Note: the PDK is modified. The flow below ran on ASAP7 with modified .lib files, in which the cells' delays, pin capacitances and power were randomly rescaled. The results are therefore not those of the original ASAP7. The other PDK files (.lef, .gds, wire RC) are unchanged.

**src/rtl/vic_irq_responder_pkg.sv**
```systemverilog
// Shared types for the VIC IRQ responder: FSM state encoding, nesting stack entry
// and default vector-table geometry.
package vic_irq_responder_pkg;

    typedef enum logic [1:0] {
        ST_IDLE    = 2'd0,
        ST_PEND    = 2'd1,
        ST_TAKE    = 2'd2,
        ST_SERVICE = 2'd3
    } irq_state_e;

    typedef struct packed {
        logic [3:0] num;
        logic       nv;
    } irq_entry_t;

    localparam int NV_OFFSET_DEFAULT   = 'h40;
    localparam int ENTRY_SHIFT_DEFAULT = 2;

    // A non-vectored request always carries handler number 0.
    function automatic irq_entry_t make_entry(input logic [3:0] num, input logic nv);
        irq_entry_t e;
        e.num = nv ? 4'd0 : num;
        e.nv  = nv;
        return e;
    endfunction

endpackage

```
**src/rtl/vic_irq_responder_nest_stack.sv**
```systemverilog
// LIFO of preempted handlers {num, nv}; used by vic_irq_responder only when
// VIC_IRQ_NEST_EN is defined.
module vic_irq_responder_nest_stack
    import vic_irq_responder_pkg::*;
#(
    parameter int DEPTH = 3
) (
    input  logic       clk,
    input  logic       rst_n,
    input  logic       push,
    input  logic       pop,
    input  irq_entry_t push_data,
    output irq_entry_t top_data,
    output logic       full,
    output logic       empty,
    output logic [2:0] count
);

    localparam int IW = (DEPTH > 1) ? $clog2(DEPTH) : 1;

    irq_entry_t mem [DEPTH];
    logic [2:0] count_q;
    logic [2:0] top_idx;

    assign full    = (count_q == 3'(DEPTH));
    assign empty   = (count_q == 3'd0);
    assign count   = count_q;
    assign top_idx = count_q - 3'd1;

    always_ff @(posedge clk or negedge rst_n) begin
        if (!rst_n) begin
            count_q <= 3'd0;
        end else if (push && !full) begin
            count_q <= count_q + 3'd1;
        end else if (pop && !empty) begin
            count_q <= count_q - 3'd1;
        end
    end

    // NOTE: storage is deliberately not reset; count_q gates every read, so stale
    // entries are never observed and the array can map to plain flops or RAM.
    always_ff @(posedge clk) begin
        if (push && !full) begin
            mem[count_q[IW-1:0]] <= push_data;
        end
    end

    assign top_data = empty ? '0 : mem[top_idx[IW-1:0]];

endmodule

```
**src/rtl/vic_irq_responder.sv**
```systemverilog
// CPU-side end of the VIC request interface: waits for an instruction boundary,
// redirects fetch to the handler vector, acks the source and tracks service until
// RETI. Define VIC_IRQ_NEST_EN to enable preemption with a nesting stack.
module vic_irq_responder
    import vic_irq_responder_pkg::*;
#(
    parameter int ADDR_W      = 32,
    parameter int ENTRY_SHIFT = ENTRY_SHIFT_DEFAULT,
    parameter int NV_OFFSET   = NV_OFFSET_DEFAULT,
    parameter int NEST_DEPTH  = 4   // must be >= 2 when nesting is enabled
) (
    input  logic              clk,
    input  logic              rst_n,
    input  logic              irq_req,
    input  logic [3:0]        irq_handler_num,
    input  logic              irq_is_nv,
    input  logic              irq_global_en,
    input  logic              insn_boundary,
    input  logic              reti,
    input  logic [ADDR_W-1:0] vector_base,
    output logic              cpu_irq_take,
    output logic [ADDR_W-1:0] cpu_irq_pc,
    output logic              irq_ack,
    output logic [3:0]        irq_ack_num,
    output logic              irq_ack_is_nv,
    output logic              irq_active,
    output logic [3:0]        irq_active_num,
    output logic [2:0]        nest_depth
);

    irq_state_e state_q, state_d;
    irq_entry_t cur_q, cur_d;
    irq_entry_t arb_entry;
    logic       req_ok;
    logic       take;
    logic       in_service;
    logic [ADDR_W-1:0] entry_offset;

    assign req_ok    = irq_req & irq_global_en;
    assign arb_entry = make_entry(irq_handler_num, irq_is_nv);

`ifdef VIC_IRQ_NEST_EN
    logic       stk_push, stk_pop, stk_full, stk_empty;
    logic [2:0] stk_count;
    irq_entry_t stk_top;
    logic       preempts;

    // Lower number wins; any vectored request beats the non-vectored one.
    assign preempts = !irq_is_nv && (cur_q.nv || (irq_handler_num < cur_q.num));

    vic_irq_responder_nest_stack #(
        .DEPTH (NEST_DEPTH - 1)
    ) u_nest_stack (
        .clk       (clk),
        .rst_n     (rst_n),
        .push      (stk_push),
        .pop       (stk_pop),
        .push_data (cur_q),
        .top_data  (stk_top),
        .full      (stk_full),
        .empty     (stk_empty),
        .count     (stk_count)
    );
`endif

    // NOTE: sequential state uses non-blocking assignments so every register in the
    // design samples pre-edge values regardless of evaluation order.
    always_ff @(posedge clk or negedge rst_n) begin
        if (!rst_n) begin
            state_q <= ST_IDLE;
            cur_q   <= '0;
        end else begin
            state_q <= state_d;
            cur_q   <= cur_d;
        end
    end

    // NOTE: every signal driven here gets a default first, so no branch can leave
    // one unassigned and infer a latch.
    always_comb begin
        state_d = state_q;
        cur_d   = cur_q;
`ifdef VIC_IRQ_NEST_EN
        stk_push = 1'b0;
        stk_pop  = 1'b0;
`endif
        unique case (state_q)
            ST_IDLE: begin
                if (req_ok) state_d = ST_PEND;
            end
            ST_PEND: begin
                if (!req_ok) begin
                    state_d = ST_IDLE;
`ifdef VIC_IRQ_NEST_EN
                    // Withdrawn preemption resumes the interrupted handler.
                    if (!stk_empty) begin
                        stk_pop = 1'b1;
                        cur_d   = stk_top;
                        state_d = ST_SERVICE;
                    end
`endif
                end else if (insn_boundary) begin
                    cur_d   = arb_entry;
                    state_d = ST_TAKE;
                end
            end
            ST_TAKE: begin
                state_d = ST_SERVICE;
            end
            ST_SERVICE: begin
                if (reti) begin
                    state_d = ST_IDLE;
`ifdef VIC_IRQ_NEST_EN
                    if (!stk_empty) begin
                        stk_pop = 1'b1;
                        cur_d   = stk_top;
                        state_d = ST_SERVICE;
                    end
                end else if (req_ok && preempts && !stk_full) begin
                    stk_push = 1'b1;
                    state_d  = ST_PEND;
`endif
                end
            end
            default: state_d = ST_IDLE;
        endcase
    end

    assign take       = (state_q == ST_TAKE);
    assign in_service = (state_q == ST_SERVICE);

    // Vector arithmetic wraps modulo 2^ADDR_W by construction.
    assign entry_offset = cur_q.nv ? ADDR_W'(NV_OFFSET)
                                   : (ADDR_W'(cur_q.num) << ENTRY_SHIFT);

    assign cpu_irq_take   = take;
    assign cpu_irq_pc     = take ? (vector_base + entry_offset) : '0;
    assign irq_ack        = take;
    assign irq_ack_num    = take ? cur_q.num : 4'd0;
    assign irq_ack_is_nv  = take & cur_q.nv;
    assign irq_active     = in_service;
    assign irq_active_num = in_service ? cur_q.num : 4'd0;

`ifdef VIC_IRQ_NEST_EN
    assign nest_depth = stk_count + {2'b00, in_service};
`else
    assign nest_depth = (in_service && NEST_DEPTH > 0) ? 3'd1 : 3'd0;
`endif

endmodule
```
**config.mk**
```make
export PLATFORM = asap7
export DESIGN_NAME = vic_irq_responder
export DESIGN_NICKNAME = d
export VERILOG_FILES = /design/src/rtl/vic_irq_responder_pkg.sv /design/src/rtl/vic_irq_responder_nest_stack.sv /design/src/rtl/vic_irq_responder.sv
export SDC_FILE = /design/constraint.sdc
export NUM_CORES = 1
export LEC_CHECK = 0
export BUFFER_PORTS_ARGS = -buffer_cell BUFx2_ASAP7_75t_R
export CORE_MARGIN = 1.2
export CORE_UTILIZATION = 50
export CORNER = WC
export CTS_CLUSTER_DIAMETER = 20
export DETAILED_ROUTE_END_ITERATION = 12
export GPL_ROUTABILITY_DRIVEN = 0
export GPL_TIMING_DRIVEN = 0
export PLACE_DENSITY = 0.91
export SYNTH_ARGS = -nofsm -noshare
export SYNTH_HDL_FRONTEND = slang
export SYNTH_SLANG_ARGS = --single-unit
export WC_NLDM_LIB_FILES = /design/modified/asap7sc7p5t_AO_RVT_SS_nldm_211120.lib /design/modified/asap7sc7p5t_INVBUF_RVT_SS_nldm_220122.lib /design/modified/asap7sc7p5t_OA_RVT_SS_nldm_211120.lib /design/modified/asap7sc7p5t_SIMPLE_RVT_SS_nldm_211120.lib /design/modified/asap7sc7p5t_SEQ_RVT_SS_nldm_220123.lib
```
**constraint.sdc**
```tcl
# times in ps, capacitances in fF
create_clock -name clk -period 1210 [get_ports clk]
set_input_delay 181.5 -clock clk [delete_from_list [all_inputs] [get_ports clk]]
set_output_delay 181.5 -clock clk [all_outputs]
set_load 3 [all_outputs]
```
**asap7_excerpts/config.mk**
```make
# Excerpt of asap7/config.mk
# The design's config.mk overrides what is set with ?=.
export DONT_USE_CELLS          = *x1p*_ASAP7* *xp*_ASAP7*
export DONT_USE_CELLS          += SDF* ICG*
export IO_PLACER_H             ?= M4
export IO_PLACER_V             ?= M5
export MIN_ROUTING_LAYER       ?= M2
export MIN_CLK_ROUTING_LAYER   ?= M4
export MAX_ROUTING_LAYER       ?= M7
```
**asap7_excerpts/tech.lef**
```lef
# Excerpt of asap7/lef/asap7_tech_1x_201209.lef
LAYER M1
  TYPE ROUTING ;
  DIRECTION VERTICAL ;
  PITCH 0.036 ;
  WIDTH 0.018 ;
END M1
LAYER M2
  TYPE ROUTING ;
  DIRECTION HORIZONTAL ;
  WIDTH 0.018 ;
  PITCH 0.045 0.036 ;
END M2
LAYER M3
  TYPE ROUTING ;
  DIRECTION VERTICAL ;
  PITCH 0.036 ;
  WIDTH 0.018 ;
END M3
LAYER M4
  TYPE ROUTING ;
  DIRECTION HORIZONTAL ;
  PITCH 0.048 ;
  WIDTH 0.024 ;
END M4
LAYER M5
  TYPE ROUTING ;
  DIRECTION VERTICAL ;
  PITCH 0.048 ;
  WIDTH 0.024 ;
END M5
LAYER M6
  TYPE ROUTING ;
  DIRECTION HORIZONTAL ;
  PITCH 0.064 ;
  WIDTH 0.032 ;
END M6
LAYER M7
  TYPE ROUTING ;
  DIRECTION VERTICAL ;
  PITCH 0.064 ;
  WIDTH 0.032 ;
  TYPE ROUTING ;
  DIRECTION VERTICAL ;
END M7
# Excerpt of asap7/lef/asap7sc7p5t_28_R_1x_220121a.lef
SITE asap7sc7p5t
  CLASS CORE ;
  SIZE 0.054 BY 0.270 ;
END asap7sc7p5t
```
**asap7_excerpts/setRC.tcl**
```tcl
# Excerpt of asap7/setRC.tcl
# Resistance in kohm and capacitance in fF, per um of wire. Final timing uses extracted values instead.
set_layer_rc -layer M2 -resistance 4.62311E-02 -capacitance 1.84542E-01
set_layer_rc -layer M3 -resistance 3.63251E-02 -capacitance 1.53955E-01
set_layer_rc -layer M4 -resistance 2.03083E-02 -capacitance 1.89434E-01
set_layer_rc -layer M5 -resistance 1.93005E-02 -capacitance 1.71593E-01
set_layer_rc -layer M6 -resistance 1.18619E-02 -capacitance 1.76146E-01
set_layer_rc -layer M7 -resistance 1.25311E-02 -capacitance 1.47030E-01
set_wire_rc -signal -resistance 3.23151E-02 -capacitance 1.73323E-01
set_wire_rc -clock -resistance 5.13971E-02 -capacitance 1.44549E-01
```
**asap7_excerpts/modified/cells.lib**
```liberty
/* modified .lib: these are not the original PDK's values */
/* Excerpt of the modified library that the flow read. Cells: for some kinds of gate, the type with
   the most total area after synthesis of run 1. Some cells of the worst setup path after synthesis
   of run 1 are included. Delay tables are given for some arcs of that path, cut to the rows and
   columns near its slews and loads. Where several tables fit an arc's edges, the slowest sets its
   delay; tables that set no delay on this path are left out. Further tables are examples, with
   their first few index points only. Units and nominal conditions, the same in each file, are given
   once. Other cells, attributes and tables are omitted. */
/* /design/modified/asap7sc7p5t_AO_RVT_SS_nldm_211120.lib (modified) */
library (asap7sc7p5t_AO_RVT_SS_nldm_211120) {
  delay_model : table_lookup;
  capacitive_load_unit (1,ff);
  leakage_power_unit : "1pW";
  time_unit : "1ps";
  voltage_unit : "1V";
  nom_voltage : 0.63;
  lu_table_template (delay_template_7x7_x1) {
    variable_1 : input_net_transition;
    variable_2 : total_output_net_capacitance;
  }
  cell (AOI21x1_ASAP7_75t_R) {
    area : 0.11664;
    leakage_power () {
      value : 1483.19;
    }
    pin (Y) {
      direction : output;
      function : "(!A1 * !B) + (!A2 * !B)";
      timing () {
        related_pin : "A1";
        timing_sense : negative_unate;
        timing_type : combinational;
        cell_rise (delay_template_7x7_x1) {
          index_1 ("5, 10");
          index_2 ("0.36, 0.72");
          values ( \
            "14.2125, 17.1132", \
            "15.6154, 18.5372" \
          );
        }
      }
    }
    pin (A1) {
      direction : input;
      capacitance : 1.10151;
    }
    pin (A2) {
      direction : input;
      capacitance : 0.947327;
    }
    pin (B) {
      direction : input;
      capacitance : 1.14099;
    }
  }
}
/* /design/modified/asap7sc7p5t_INVBUF_RVT_SS_nldm_220122.lib (modified) */
library (asap7sc7p5t_INVBUF_RVT_SS_nldm_211120) {
  lu_table_template (delay_template_7x7_x1) {
    variable_1 : input_net_transition;
    variable_2 : total_output_net_capacitance;
  }
  cell (BUFx2_ASAP7_75t_R) {
    area : 0.0729;
    leakage_power () {
      value : 1301.27;
    }
    pin (Y) {
      direction : output;
      function : "A";
      timing () {
        related_pin : "A";
        timing_sense : positive_unate;
        timing_type : combinational;
        cell_rise (delay_template_7x7_x1) {
          index_1 ("5, 10");
          index_2 ("1.44, 2.88");
          values ( \
            "28.3122, 34.4576", \
            "30.5129, 36.6857" \
          );
        }
      }
    }
    pin (A) {
      direction : input;
      capacitance : 0.400135;
    }
  }
  cell (INVx1_ASAP7_75t_R) {
    area : 0.04374;
    leakage_power () {
      value : 586.941;
    }
    pin (Y) {
      direction : output;
      function : "!A";
      timing () {
        related_pin : "A";
        timing_sense : negative_unate;
        timing_type : combinational;
        cell_fall (delay_template_7x7_x1) {
          index_1 ("5, 10, 20");
          index_2 ("0.72, 1.44");
          values ( \
            "10.531, 15.1316", \
            "13.0501, 17.5175", \
            "17.3177, 22.4422" \
          );
        }
      }
    }
    pin (A) {
      direction : input;
      capacitance : 0.503526;
    }
  }
}
/* /design/modified/asap7sc7p5t_OA_RVT_SS_nldm_211120.lib (modified) */
library (asap7sc7p5t_OA_RVT_SS_nldm_211120) {
  lu_table_template (delay_template_7x7_x1) {
    variable_1 : input_net_transition;
    variable_2 : total_output_net_capacitance;
  }
  power_lut_template (power_template_7x7_x1) {
    variable_1 : input_transition_time;
    variable_2 : total_output_net_capacitance;
  }
  cell (OA211x2_ASAP7_75t_R) {
    area : 0.11664;
    pin (Y) {
      direction : output;
      function : "(A1 * B * C) + (A2 * B * C)";
      timing () {
        related_pin : "B";
        timing_sense : positive_unate;
        timing_type : combinational;
        when : "(A1 * !A2 * C)";
        cell_rise (delay_template_7x7_x1) {
          index_1 ("10, 20, 40");
          index_2 ("1.44, 2.88");
          values ( \
            "48.3108, 56.1377", \
            "51.4818, 59.3008", \
            "57.7019, 65.4967" \
          );
        }
      }
    }
    pin (A1) {
      direction : input;
      capacitance : 0.407266;
    }
    pin (A2) {
      direction : input;
      capacitance : 0.433263;
    }
    pin (B) {
      direction : input;
      capacitance : 0.328448;
    }
    pin (C) {
      direction : input;
      capacitance : 0.33764;
    }
  }
  cell (OA21x2_ASAP7_75t_R) {
    area : 0.10206;
    leakage_power () {
      value : 1971.59;
    }
    pin (Y) {
      direction : output;
      function : "(A1 * B) + (A2 * B)";
      internal_power () {
        related_pin : "B";
        when : "(!A1 * A2)";
        rise_power (power_template_7x7_x1) {
          index_1 ("5, 10, 20");
          index_2 ("1.44, 2.88, 5.76");
          values ( \
            "0.243648, 0.254351, 0.264323", \
            "0.240239, 0.250565, 0.260709", \
            "0.234481, 0.243832, 0.253961" \
          );
        }
      }
    }
    pin (A1) {
      direction : input;
      capacitance : 0.461705;
    }
    pin (A2) {
      direction : input;
      capacitance : 0.488632;
    }
    pin (B) {
      direction : input;
      capacitance : 0.478447;
    }
  }
}
/* /design/modified/asap7sc7p5t_SIMPLE_RVT_SS_nldm_211120.lib (modified) */
library (asap7sc7p5t_SIMPLE_RVT_SS_nldm_211120) {
  lu_table_template (delay_template_7x7_x1) {
    variable_1 : input_net_transition;
    variable_2 : total_output_net_capacitance;
  }
  power_lut_template (power_template_7x7_x1) {
    variable_1 : input_transition_time;
    variable_2 : total_output_net_capacitance;
  }
  cell (AND2x2_ASAP7_75t_R) {
    area : 0.08748;
    pin (Y) {
      direction : output;
      function : "(A * B)";
      timing () {
        related_pin : "B";
        timing_sense : positive_unate;
        timing_type : combinational;
        cell_rise (delay_template_7x7_x1) {
          index_1 ("10, 20, 40");
          index_2 ("1.44, 2.88, 5.76");
          values ( \
            "34.385, 40.9762, 52.5532", \
            "38.1204, 44.6935, 56.311", \
            "45.4192, 51.9656, 63.5576" \
          );
        }
      }
    }
    pin (A) {
      direction : input;
      capacitance : 0.357997;
    }
    pin (B) {
      direction : input;
      capacitance : 0.39231;
    }
  }
  cell (AND3x1_ASAP7_75t_R) {
    area : 0.08748;
    leakage_power () {
      value : 1281.63;
    }
    pin (Y) {
      direction : output;
      function : "(A * B * C)";
      internal_power () {
        related_pin : "C";
        rise_power (power_template_7x7_x1) {
          index_1 ("5, 10");
          index_2 ("0.72, 1.44, 2.88");
          values ( \
            "0.0896558, 0.0929875, 0.0964132", \
            "0.0875162, 0.0907738, 0.094196" \
          );
        }
      }
    }
    pin (A) {
      direction : input;
      capacitance : 0.438934;
    }
    pin (B) {
      direction : input;
      capacitance : 0.408906;
    }
    pin (C) {
      direction : input;
      capacitance : 0.408274;
    }
  }
  cell (FAx1_ASAP7_75t_R) {
    area : 0.20412;
    leakage_power () {
      value : 2328;
    }
    pin (CON) {
      direction : output;
      function : "(!A * !B) + (!A * !CI) + (!B * !CI)";
      timing () {
        related_pin : "CI";
        timing_sense : negative_unate;
        timing_type : combinational;
        when : "(!A * B)";
        cell_rise (delay_template_7x7_x1) {
          index_1 ("40, 80, 160");
          index_2 ("1.44, 2.88");
          values ( \
            "73.6878, 102.899", \
            "93.2206, 122.12", \
            "120.221, 158.463" \
          );
        }
      }
    }
    pin (SN) {
      direction : output;
      function : "(A * B * !CI) + (A * !B * CI) + (!A * B * CI) + (!A * !B * !CI)";
    }
    pin (A) {
      direction : input;
      capacitance : 1.27788;
    }
    pin (B) {
      direction : input;
      capacitance : 1.39823;
    }
    pin (CI) {
      direction : input;
      capacitance : 1.06104;
    }
  }
  cell (NAND2x1_ASAP7_75t_R) {
    area : 0.08748;
    leakage_power () {
      value : 744.527;
    }
    pin (Y) {
      direction : output;
      function : "(!A) + (!B)";
      timing () {
        related_pin : "A";
        timing_sense : negative_unate;
        timing_type : combinational;
        cell_rise (delay_template_7x7_x1) {
          index_1 ("5, 10, 20");
          index_2 ("0.72, 1.44, 2.88");
          values ( \
            "26.8712, 35.3917, 52.0737", \
            "29.8228, 38.4165, 55.1677", \
            "36.1735, 44.715, 61.4668" \
          );
        }
      }
    }
    pin (A) {
      direction : input;
      capacitance : 0.693674;
    }
    pin (B) {
      direction : input;
      capacitance : 0.693333;
    }
  }
  cell (NOR2x1_ASAP7_75t_R) {
    area : 0.08748;
    leakage_power () {
      value : 1447.21;
    }
    pin (Y) {
      direction : output;
      function : "(!A * !B)";
      timing () {
        related_pin : "A";
        timing_sense : negative_unate;
        timing_type : combinational;
        cell_rise (delay_template_7x7_x1) {
          index_1 ("5, 10");
          index_2 ("0.72, 1.44");
          values ( \
            "19.5226, 26.0327", \
            "21.8075, 28.366" \
          );
        }
      }
    }
    pin (A) {
      direction : input;
      capacitance : 0.996617;
    }
    pin (B) {
      direction : input;
      capacitance : 1.01299;
    }
  }
  cell (OR2x2_ASAP7_75t_R) {
    area : 0.08748;
    leakage_power () {
      value : 2174.84;
    }
    pin (Y) {
      direction : output;
      function : "(A) + (B)";
    }
    pin (A) {
      direction : input;
      capacitance : 0.435191;
    }
    pin (B) {
      direction : input;
      capacitance : 0.447875;
    }
  }
  cell (OR3x1_ASAP7_75t_R) {
    area : 0.08748;
    pin (Y) {
      direction : output;
      function : "(A) + (B) + (C)";
      timing () {
        related_pin : "C";
        timing_sense : positive_unate;
        timing_type : combinational;
        cell_fall (delay_template_7x7_x1) {
          index_1 ("10, 20");
          index_2 ("0.72, 1.44");
          values ( \
            "79.2669, 89.1647", \
            "82.8587, 92.7413" \
          );
        }
      }
    }
    pin (A) {
      direction : input;
      capacitance : 0.505245;
    }
    pin (B) {
      direction : input;
      capacitance : 0.470031;
    }
    pin (C) {
      direction : input;
      capacitance : 0.47051;
    }
  }
  cell (TIEHIx1_ASAP7_75t_R) {
    area : 0.04374;
    leakage_power () {
      value : 1.44451;
    }
    pin (H) {
      direction : output;
      function : "1";
    }
  }
  cell (XNOR2x2_ASAP7_75t_R) {
    area : 0.16038;
    leakage_power () {
      value : 3935.95;
    }
    pin (Y) {
      direction : output;
      function : "(A * B) + (!A * !B)";
    }
    pin (A) {
      direction : input;
      capacitance : 0.938279;
    }
    pin (B) {
      direction : input;
      capacitance : 0.893143;
    }
  }
  cell (XOR2x1_ASAP7_75t_R) {
    area : 0.17496;
    pin (Y) {
      direction : output;
      function : "(A * !B) + (!A * B)";
      timing () {
        related_pin : "B";
        timing_sense : positive_unate;
        timing_type : combinational;
        when : "!A";
        cell_rise (delay_template_7x7_x1) {
          index_1 ("20, 40, 80");
          index_2 ("0.72, 1.44");
          values ( \
            "36.3657, 41.9653", \
            "42.8306, 48.4348", \
            "52.3979, 58.0966" \
          );
        }
      }
    }
    pin (A) {
      direction : input;
      capacitance : 1.46388;
    }
    pin (B) {
      direction : input;
      capacitance : 1.47188;
    }
  }
}
/* /design/modified/asap7sc7p5t_SEQ_RVT_SS_nldm_220123.lib (modified) */
library (asap7sc7p5t_SEQ_RVT_SS_nldm_220123) {
  lu_table_template (delay_template_7x7) {
    variable_1 : input_net_transition;
    variable_2 : total_output_net_capacitance;
  }
  power_lut_template (passive_power_template_7x1) {
    variable_1 : input_transition_time;
  }
  cell (DFFASRHQNx1_ASAP7_75t_R) {
    area : 0.37908;
    leakage_power () {
      value : 3003.29;
    }
    pin (QN) {
      direction : output;
      function : "IQN";
      timing () {
        related_pin : "CLK";
        timing_sense : non_unate;
        timing_type : rising_edge;
        cell_rise (delay_template_7x7) {
          index_1 ("5, 10");
          index_2 ("0.72, 1.44, 2.88");
          values ( \
            "103.313, 114.452, 132.923", \
            "105.837, 116.996, 135.462" \
          );
        }
      }
    }
    pin (CLK) {
      direction : input;
      capacitance : 0.360205;
      internal_power () {
        when : "(!D * !RESETN * !SETN * !QN)";
        rise_power (passive_power_template_7x1) {
          index_1 ("5, 10");
          values ( \
            "0.244108, 0.2423" \
          );
        }
      }
    }
    pin (D) {
      direction : input;
      capacitance : 0.438083;
    }
    pin (RESETN) {
      direction : input;
      capacitance : 0.584341;
    }
    pin (SETN) {
      direction : input;
      capacitance : 0.85192;
    }
    ff (IQN,IQNN) {
      clear : "!SETN";
      clocked_on : "CLK";
      next_state : "!D";
      preset : "!RESETN";
    }
  }
}
```
# results with the modified .lib
The excerpt's cells in the synthesized netlist of run 1
Cells by type: AND3x1 (count 39, area 3.412 µm²); DFFASRHQNx1 (count 7, area 2.654 µm²); AND2x2 (count 30, area 2.624 µm²); OA21x2 (count 19, area 1.939 µm²); BUFx2 (count 21, area 1.531 µm²); AOI21x1 (count 12, area 1.400 µm²); XNOR2x2 (count 7, area 1.123 µm²); INVx1 (count 25, area 1.094 µm²); NAND2x1 (count 8, area 0.700 µm²); XOR2x1 (count 4, area 0.700 µm²); NOR2x1 (count 3, area 0.262 µm²); OR2x2 (count 3, area 0.262 µm²); OR3x1 (count 3, area 0.262 µm²); FAx1 (count 1, area 0.204 µm²); OA211x2 (count 1, area 0.117 µm²); TIEHIx1 (count 1, area 0.044 µm²); types not in the excerpt (19) (count 61, area 7.173 µm²); total (count 245, area 25.500 µm²).

Worst setup path after synthesis of run 1, arc by arc
No wires, ideal clock.

Path type: input -> output. Arrival at the input port: 181.5 ps.

Arc by arc: INVx1 (arc A -> Y, edges rise -> fall, input slew 0.0 ps, fanout 2, load capacitance 0.87 fF, arc delay 9.0 ps, arrival at the output 190.5 ps); OR3x1 (arc C -> Y, edges fall -> fall, input slew 13.8 ps, fanout 1, load capacitance 1.06 fF, arc delay 85.3 ps, arrival at the output 275.8 ps); FAx1 (arc CI -> CON, edges fall -> rise, input slew 41.6 ps, fanout 4, load capacitance 2.64 fF, arc delay 98.8 ps, arrival at the output 374.7 ps); OR2x2 (arc B -> Y, edges rise -> rise, input slew 168.3 ps, fanout 1, load capacitance 0.33 fF, arc delay 106.8 ps, arrival at the output 481.5 ps); OA211x2 (arc B -> Y, edges rise -> rise, input slew 30.4 ps, fanout 2, load capacitance 1.19 fF, arc delay 53.3 ps, arrival at the output 534.8 ps); OA31x2 (arc A1 -> Y, edges rise -> rise, input slew 26.8 ps, fanout 7, load capacitance 3.36 fF, arc delay 65.5 ps, arrival at the output 600.3 ps); AND5x1 (arc D -> Y, edges rise -> rise, input slew 41.3 ps, fanout 1, load capacitance 1.47 fF, arc delay 81.2 ps, arrival at the output 681.5 ps); XOR2x1 (arc B -> Y, edges rise -> rise, input slew 41.8 ps, fanout 1, load capacitance 0.39 fF, arc delay 40.7 ps, arrival at the output 722.2 ps); AND2x2 (arc B -> Y, edges rise -> rise, input slew 22.7 ps, fanout 1, load capacitance 3.00 fF, arc delay 46.2 ps, arrival at the output 768.4 ps).

Data arrival time: 768.4 ps. Required time: 1028.5 ps. Slack: 260.1 ps.

# results with the modified .lib
==> impl_metrics.ini, run 1 <==
[power]
power.total_mw = 0.09862
comb_power_share_pct = 83.7
swShare_pct = 40.17
p_per_area_nw_per_um2 = 2928
vdd_drop_max_mv = 0.6318
internal-power_mw = 0.05864
pwr-share-seq_pct = 11.2
p_clk_share_pct = 5.1
power_switching_mw = 0.03962
p_leak_nw = 357.7

[min_path]
hold_class = in2async

[cts]
clockBufferDepth = 2
clock_latency_ps = 61
cts.repair.resized = 0
htree_num_levels = 1
cts_setup_buffers = 0
cts_sinks = 7
clkTransAtPathRegs_ps = 26
cts_made_buffers = 3
cts-root-buf = BUFx2
holdBufCountCts = 0
cts_tree = done

[finish]
nFillCells = 282
final_cells = 390
fin_area_um2 = 33.68
layout.nets = 385
n_antenna_cell = 0
multi_input_comb_area_um2 = 19.38
final_common_cell = BUFx2
post-route-util_pct = 70.53
drive_above_1_share_pct = 54.71
mostFrequentLayoutCells = BUFx2, AND3x1, AND2x2
regArea_um2 = 2.654
area_growth_syn_to_layout_pct = 32.08

[placed_design]
dp_slack_ps = 156.1
dp_hpwl_um = 548.1
place_area_um2 = 33.39
portBuffers = 84
dp.cells = 386

[sta]
finalSetupViolCount = 0
period_share_pct = 89.39
fmax_mhz = 924.5
worstMarginPinSlew_ps = 181.3
grt_setup_unrepaired = false
final_hold_viol_count = 0
finClkSkew_ps = 4.540
relSlewSlack_pct = 43.35
drv_slew = 0
layout_setup_ws_ps = 128.4
hold-worst-slack_ps = 101.5
fin_crit_ps = 1082
tns_ps = 0

[detailed_routing]
wl_per_cell_um = 1.651
drt-initial-drc-count = 42
m4_length_um = 100
wl_m3_um = 292
wl_m2_um = 210
antenna_left = 0
drc = 0
vias = 2512
vias_per_cell = 6.441
drtPass1Iterations = 3
drt-total-wl_um = 644

[setup_path]
critPathArrivalTime_ps = 900
critical_path_required_ps = 1029
path_class = reg2out
reg2reg_depth = 5
end_kind = output port
r2r_setup_slack_ps = 751
crit_fanout = 10
r2r-end = cur_q[2]
r2r-start = state_q[0]
cp-endpoint = cpu_irq_pc[22]
critical_path.startpoint = cur_q[0]
start_kind = register

[global_routing]
grt_max_degree = 12
grt_pass1_wl_mm = 1.035
grt_pass1_vias = 2395
grt.overflow.total = 0
grtUsageTotal_pct = 8.513

[synth]
ys_types = 35
syn_area_per_cell_um2 = 0.1041
syn_inst = 245
synth_seq_cells = 7
async_reset_ff_share_pct = 100.0
syn_area_um2 = 25.50
synthFlopType = DFFASRHQNx1
ys_seq_area_share_pct = 10.41
ys_warn_count = 1

[floorplan]
io_pins = 90
rows = 25
design.core.area_um2 = 47.75
die_w_um = 9.541
die_area_um2 = 91.03
die_h_um = 9.541
start_util_pct = 53.40

[run_status]
status = finished, final reports clean

[run]
cap_viol_max_count = 0
==> worst max-delay path, stage by stage (launching register included) <==
cell	delay [ps]
DFFASRHQNx1	117
BUFx6f	46
INVx2	32
OR3x1	94
FAx1	106
OR2x2	110
OA211x2	55
OA31x2	72
AND5x1	85
XOR2x1	42
AND2x2	36
BUFx2	41
==> layer usage <==
metal	share of wire, %	GRT usage (%)	vias up
M7	0	0	-
M6	0	0	0
M5	6.1	2.327	2
M4	16	4.703	43
M3	45	16.98	186
M2	33	17.36	1272
M1	-	-	1009
==> power groups by stage <==
stage	logic [mW]	registers [mW]	clock network, mW
floorplan	0.0626	0.0110	0
global placement	0.0820	0.0111	0
detailed placement	0.0828	0.0112	0
CTS	0.0829	0.0110	0.00502
global route	0.0865	0.0111	0.00531
finish	0.0825	0.0110	0.00507
==> flip-flops by register name, summed over array words and instances (netlist names) <==
name     cells
cur_q        5
state_q      2
==> cells in the mapped netlist, types with 2 or more instances <==
cell type    number  share of area, %
AND4x1           17               6.8
XOR2x2            3               1.9
AOI21x1          12               5.5
AOI22x1           2               1.1
XNOR2x2           7               4.4
AND3x4            2               1.6
BUFx2            21               6.0
OR3x1             3               1.0
XOR2x1            4               2.7
NAND2x1           8               2.7
AND2x2           30                10
DFFASRHQNx1       7                10
AND3x1           39                13
BUFx3             3               1.0
NOR2x1            3               1.0
OA21x2           19               7.6
AND5x1            5               2.3
INVx1            25               4.3
AO21x1           14               4.8
BUFx6f            3               1.7
OR2x2             3               1.0
AO32x1            2              0.91
==> worst min path at each step <==
| stage | from | endpoint | slack, ps | depth (start not counted) |
|---|---|---|---|---|
| global placement | state_q[1] | state_q[1] | 143 | 2 |
| finish | rst_n | state_q[0] | 101 | 1 |
| CTS | rst_n | state_q[0] | 104 | 1 |
| global route | rst_n | cur_q[4] | 101 | 1 |
| detailed placement | state_q[1] | state_q[1] | 148 | 2 |
| floorplan | state_q[1] | state_q[0] | 138 | 2 |
==> logic make-up after synthesis <==
logic type	count (synthesis)	synth area share [%]
flip-flops	7	10.41
adder cells (fa/ha/maj)	1	0.8005
other	2	0.3431
buffers and inverters	53	13.26
XOR/XNOR	15	9.720
AND/OR/NAND/NOR	112	41.91
AO/OA/AOI/OAI	55	23.56
==> layout make-up <==
class                      instances  share of cell area, %
clock buffer                       4                 0.8658
tie                                9                  1.169
tap                               50                  4.329
sequential                         7                  7.879
buffer                            27                  6.623
multi-input combinational        183                  57.53
timing repair buffer              84                  18.18
inverter                          26                  3.420
No activity file was read; power rests on OpenSTA's default activity.
==> inputs of run 2 (changes only) <==
Settings changed: PLACE_DENSITY 0.91 to 0.83.
# results with the modified .lib
==> impl_metrics.ini, run 2 (synthesis gave the netlist of run 1 again) <==
[cts]
cts.repair.resized = 0
cts_made_buffers = 3
holdBufCountCts = 0
clockBufferDepth = 2
clkTransAtPathRegs_ps = 26
cts_sinks = 7
cts_setup_buffers = 0
htree_num_levels = 1
clock_latency_ps = 62
cts-root-buf = BUFx2
cts_tree = done

[floorplan]
die_area_um2 = 91.03
rows = 25
die_h_um = 9.541
io_pins = 90
start_util_pct = 53.40
design.core.area_um2 = 47.75
die_w_um = 9.541

[setup_path]
reg2reg_depth = 5
r2r-end = cur_q[1]
r2r-start = state_q[0]
start_kind = register
end_kind = output port
path_class = reg2out
critical_path_required_ps = 1029
critPathArrivalTime_ps = 907
r2r_setup_slack_ps = 745
crit_fanout = 10

[placed_design]
portBuffers = 84
dp.cells = 386
place_area_um2 = 33.39
dp_hpwl_um = 547.7

[detailed_routing]
antenna_left = 0
drtPass1Iterations = 3
drc = 0
wl_per_cell_um = 1.638
vias = 2511
drt-initial-drc-count = 17
vias_per_cell = 6.438
drt-total-wl_um = 639

[sta]
grt_setup_unrepaired = false
finalSetupViolCount = 0
worstMarginPinSlew_ps = 197.4
period_share_pct = 89.94
drv_slew = 0
finClkSkew_ps = 4.132
fin_crit_ps = 1088
hold-worst-slack_ps = 100.3
fmax_mhz = 918.9
tns_ps = 0
relSlewSlack_pct = 38.30
final_hold_viol_count = 0

[power]
p_clk_share_pct = 5.3
p_per_area_nw_per_um2 = 2928
vdd_drop_max_mv = 0.6551
comb_power_share_pct = 83.6
swShare_pct = 40.16
p_leak_nw = 357.7
internal-power_mw = 0.05865
power_switching_mw = 0.03960
pwr-share-seq_pct = 11.1

[global_routing]
grtUsageTotal_pct = 8.503
grt.overflow.total = 0
grt_pass1_vias = 2359
grt_pass1_wl_mm = 1.014
grt_max_degree = 12

[finish]
top_regs = cur_q: 5 flops, state_q: 2 flops
post-route-util_pct = 70.53
n_antenna_cell = 0
layout.nets = 385
largest-register = cur_q
mostFrequentLayoutCells = BUFx2, AND3x1, AND2x2
nFillCells = 289
drive_above_1_share_pct = 54.71
area_growth_syn_to_layout_pct = 32.08
final_cells = 390
fin_area_um2 = 33.68
final_common_cell = BUFx2
largest_reg_flops = 5

[run_status]
status = finished, final reports clean

[run]
cap_viol_max_count = 0

[min_path]
hold_class = in2async
[run 2: power groups by stage]
stage,Sequential (mW),Combinational (mW),Clock [mW]
finish,0.0110,0.0825,0.00518
CTS,0.0110,0.0829,0.00512
global route,0.0111,0.0863,0.00544
detailed placement,0.0111,0.0827,0
floorplan,0.0110,0.0626,0
global placement,0.0110,0.0823,0
[run 2: how the worst max path moves through the flow]
stage                               from        endpoint  cells after the start
after floorplan           vector_base[2]  cpu_irq_pc[22]                      9
final                           cur_q[0]  cpu_irq_pc[22]                     11
after global placement    vector_base[2]  cpu_irq_pc[22]                     11
after detailed placement  vector_base[2]  cpu_irq_pc[22]                     11
after CTS                       cur_q[0]  cpu_irq_pc[22]                     11
after global routing            cur_q[0]  cpu_irq_pc[22]                     11
[run 2: area by class of cell]
cell class              count  area [um^2]  area share [%]
multi-input cells         183        19.38           57.53
repair buffers             84        6.124           18.18
flip-flops and latches      7        2.654           7.879
plain buffers              27        2.231           6.623
well taps                  50        1.458           4.329
inverters                  26        1.152           3.420
tie cells                   9       0.3937           1.169
clock buffers               4       0.2916          0.8658
[run 2: layer usage]
layer | vias to the layer above | global-route usage, % | wire length, um
M1 | 1012 | - | -
M2 | 1256 | 16.97 | 211
M3 | 196 | 16.35 | 282
M4 | 47 | 5.251 | 101
M5 | 0 | 2.991 | 45
M6 | 0 | 0 | 0
M7 | - | 0 | 0
[run 2: worst max-delay path: stages, from the launching register on]
cell and delay, ps:
DFFASRHQNx1 115, BUFx6f 45, INVx2 30, OR3x1 93, FAx1 115, OR2x2 115, OA211x2 55, OA31x2 73
AND5x1 85, XOR2x1 41, AND2x2 35, BUFx2 40
[run 2: stage by stage]
step	power [mW]	worst slack (ps)
after global placement	0.09334	151.2
after CTS	0.09902	122.1
after global routing	0.1028	85.60
after detailed placement	0.09381	141.6
after floorplan	0.07358	260.1
final	0.09861	121.8
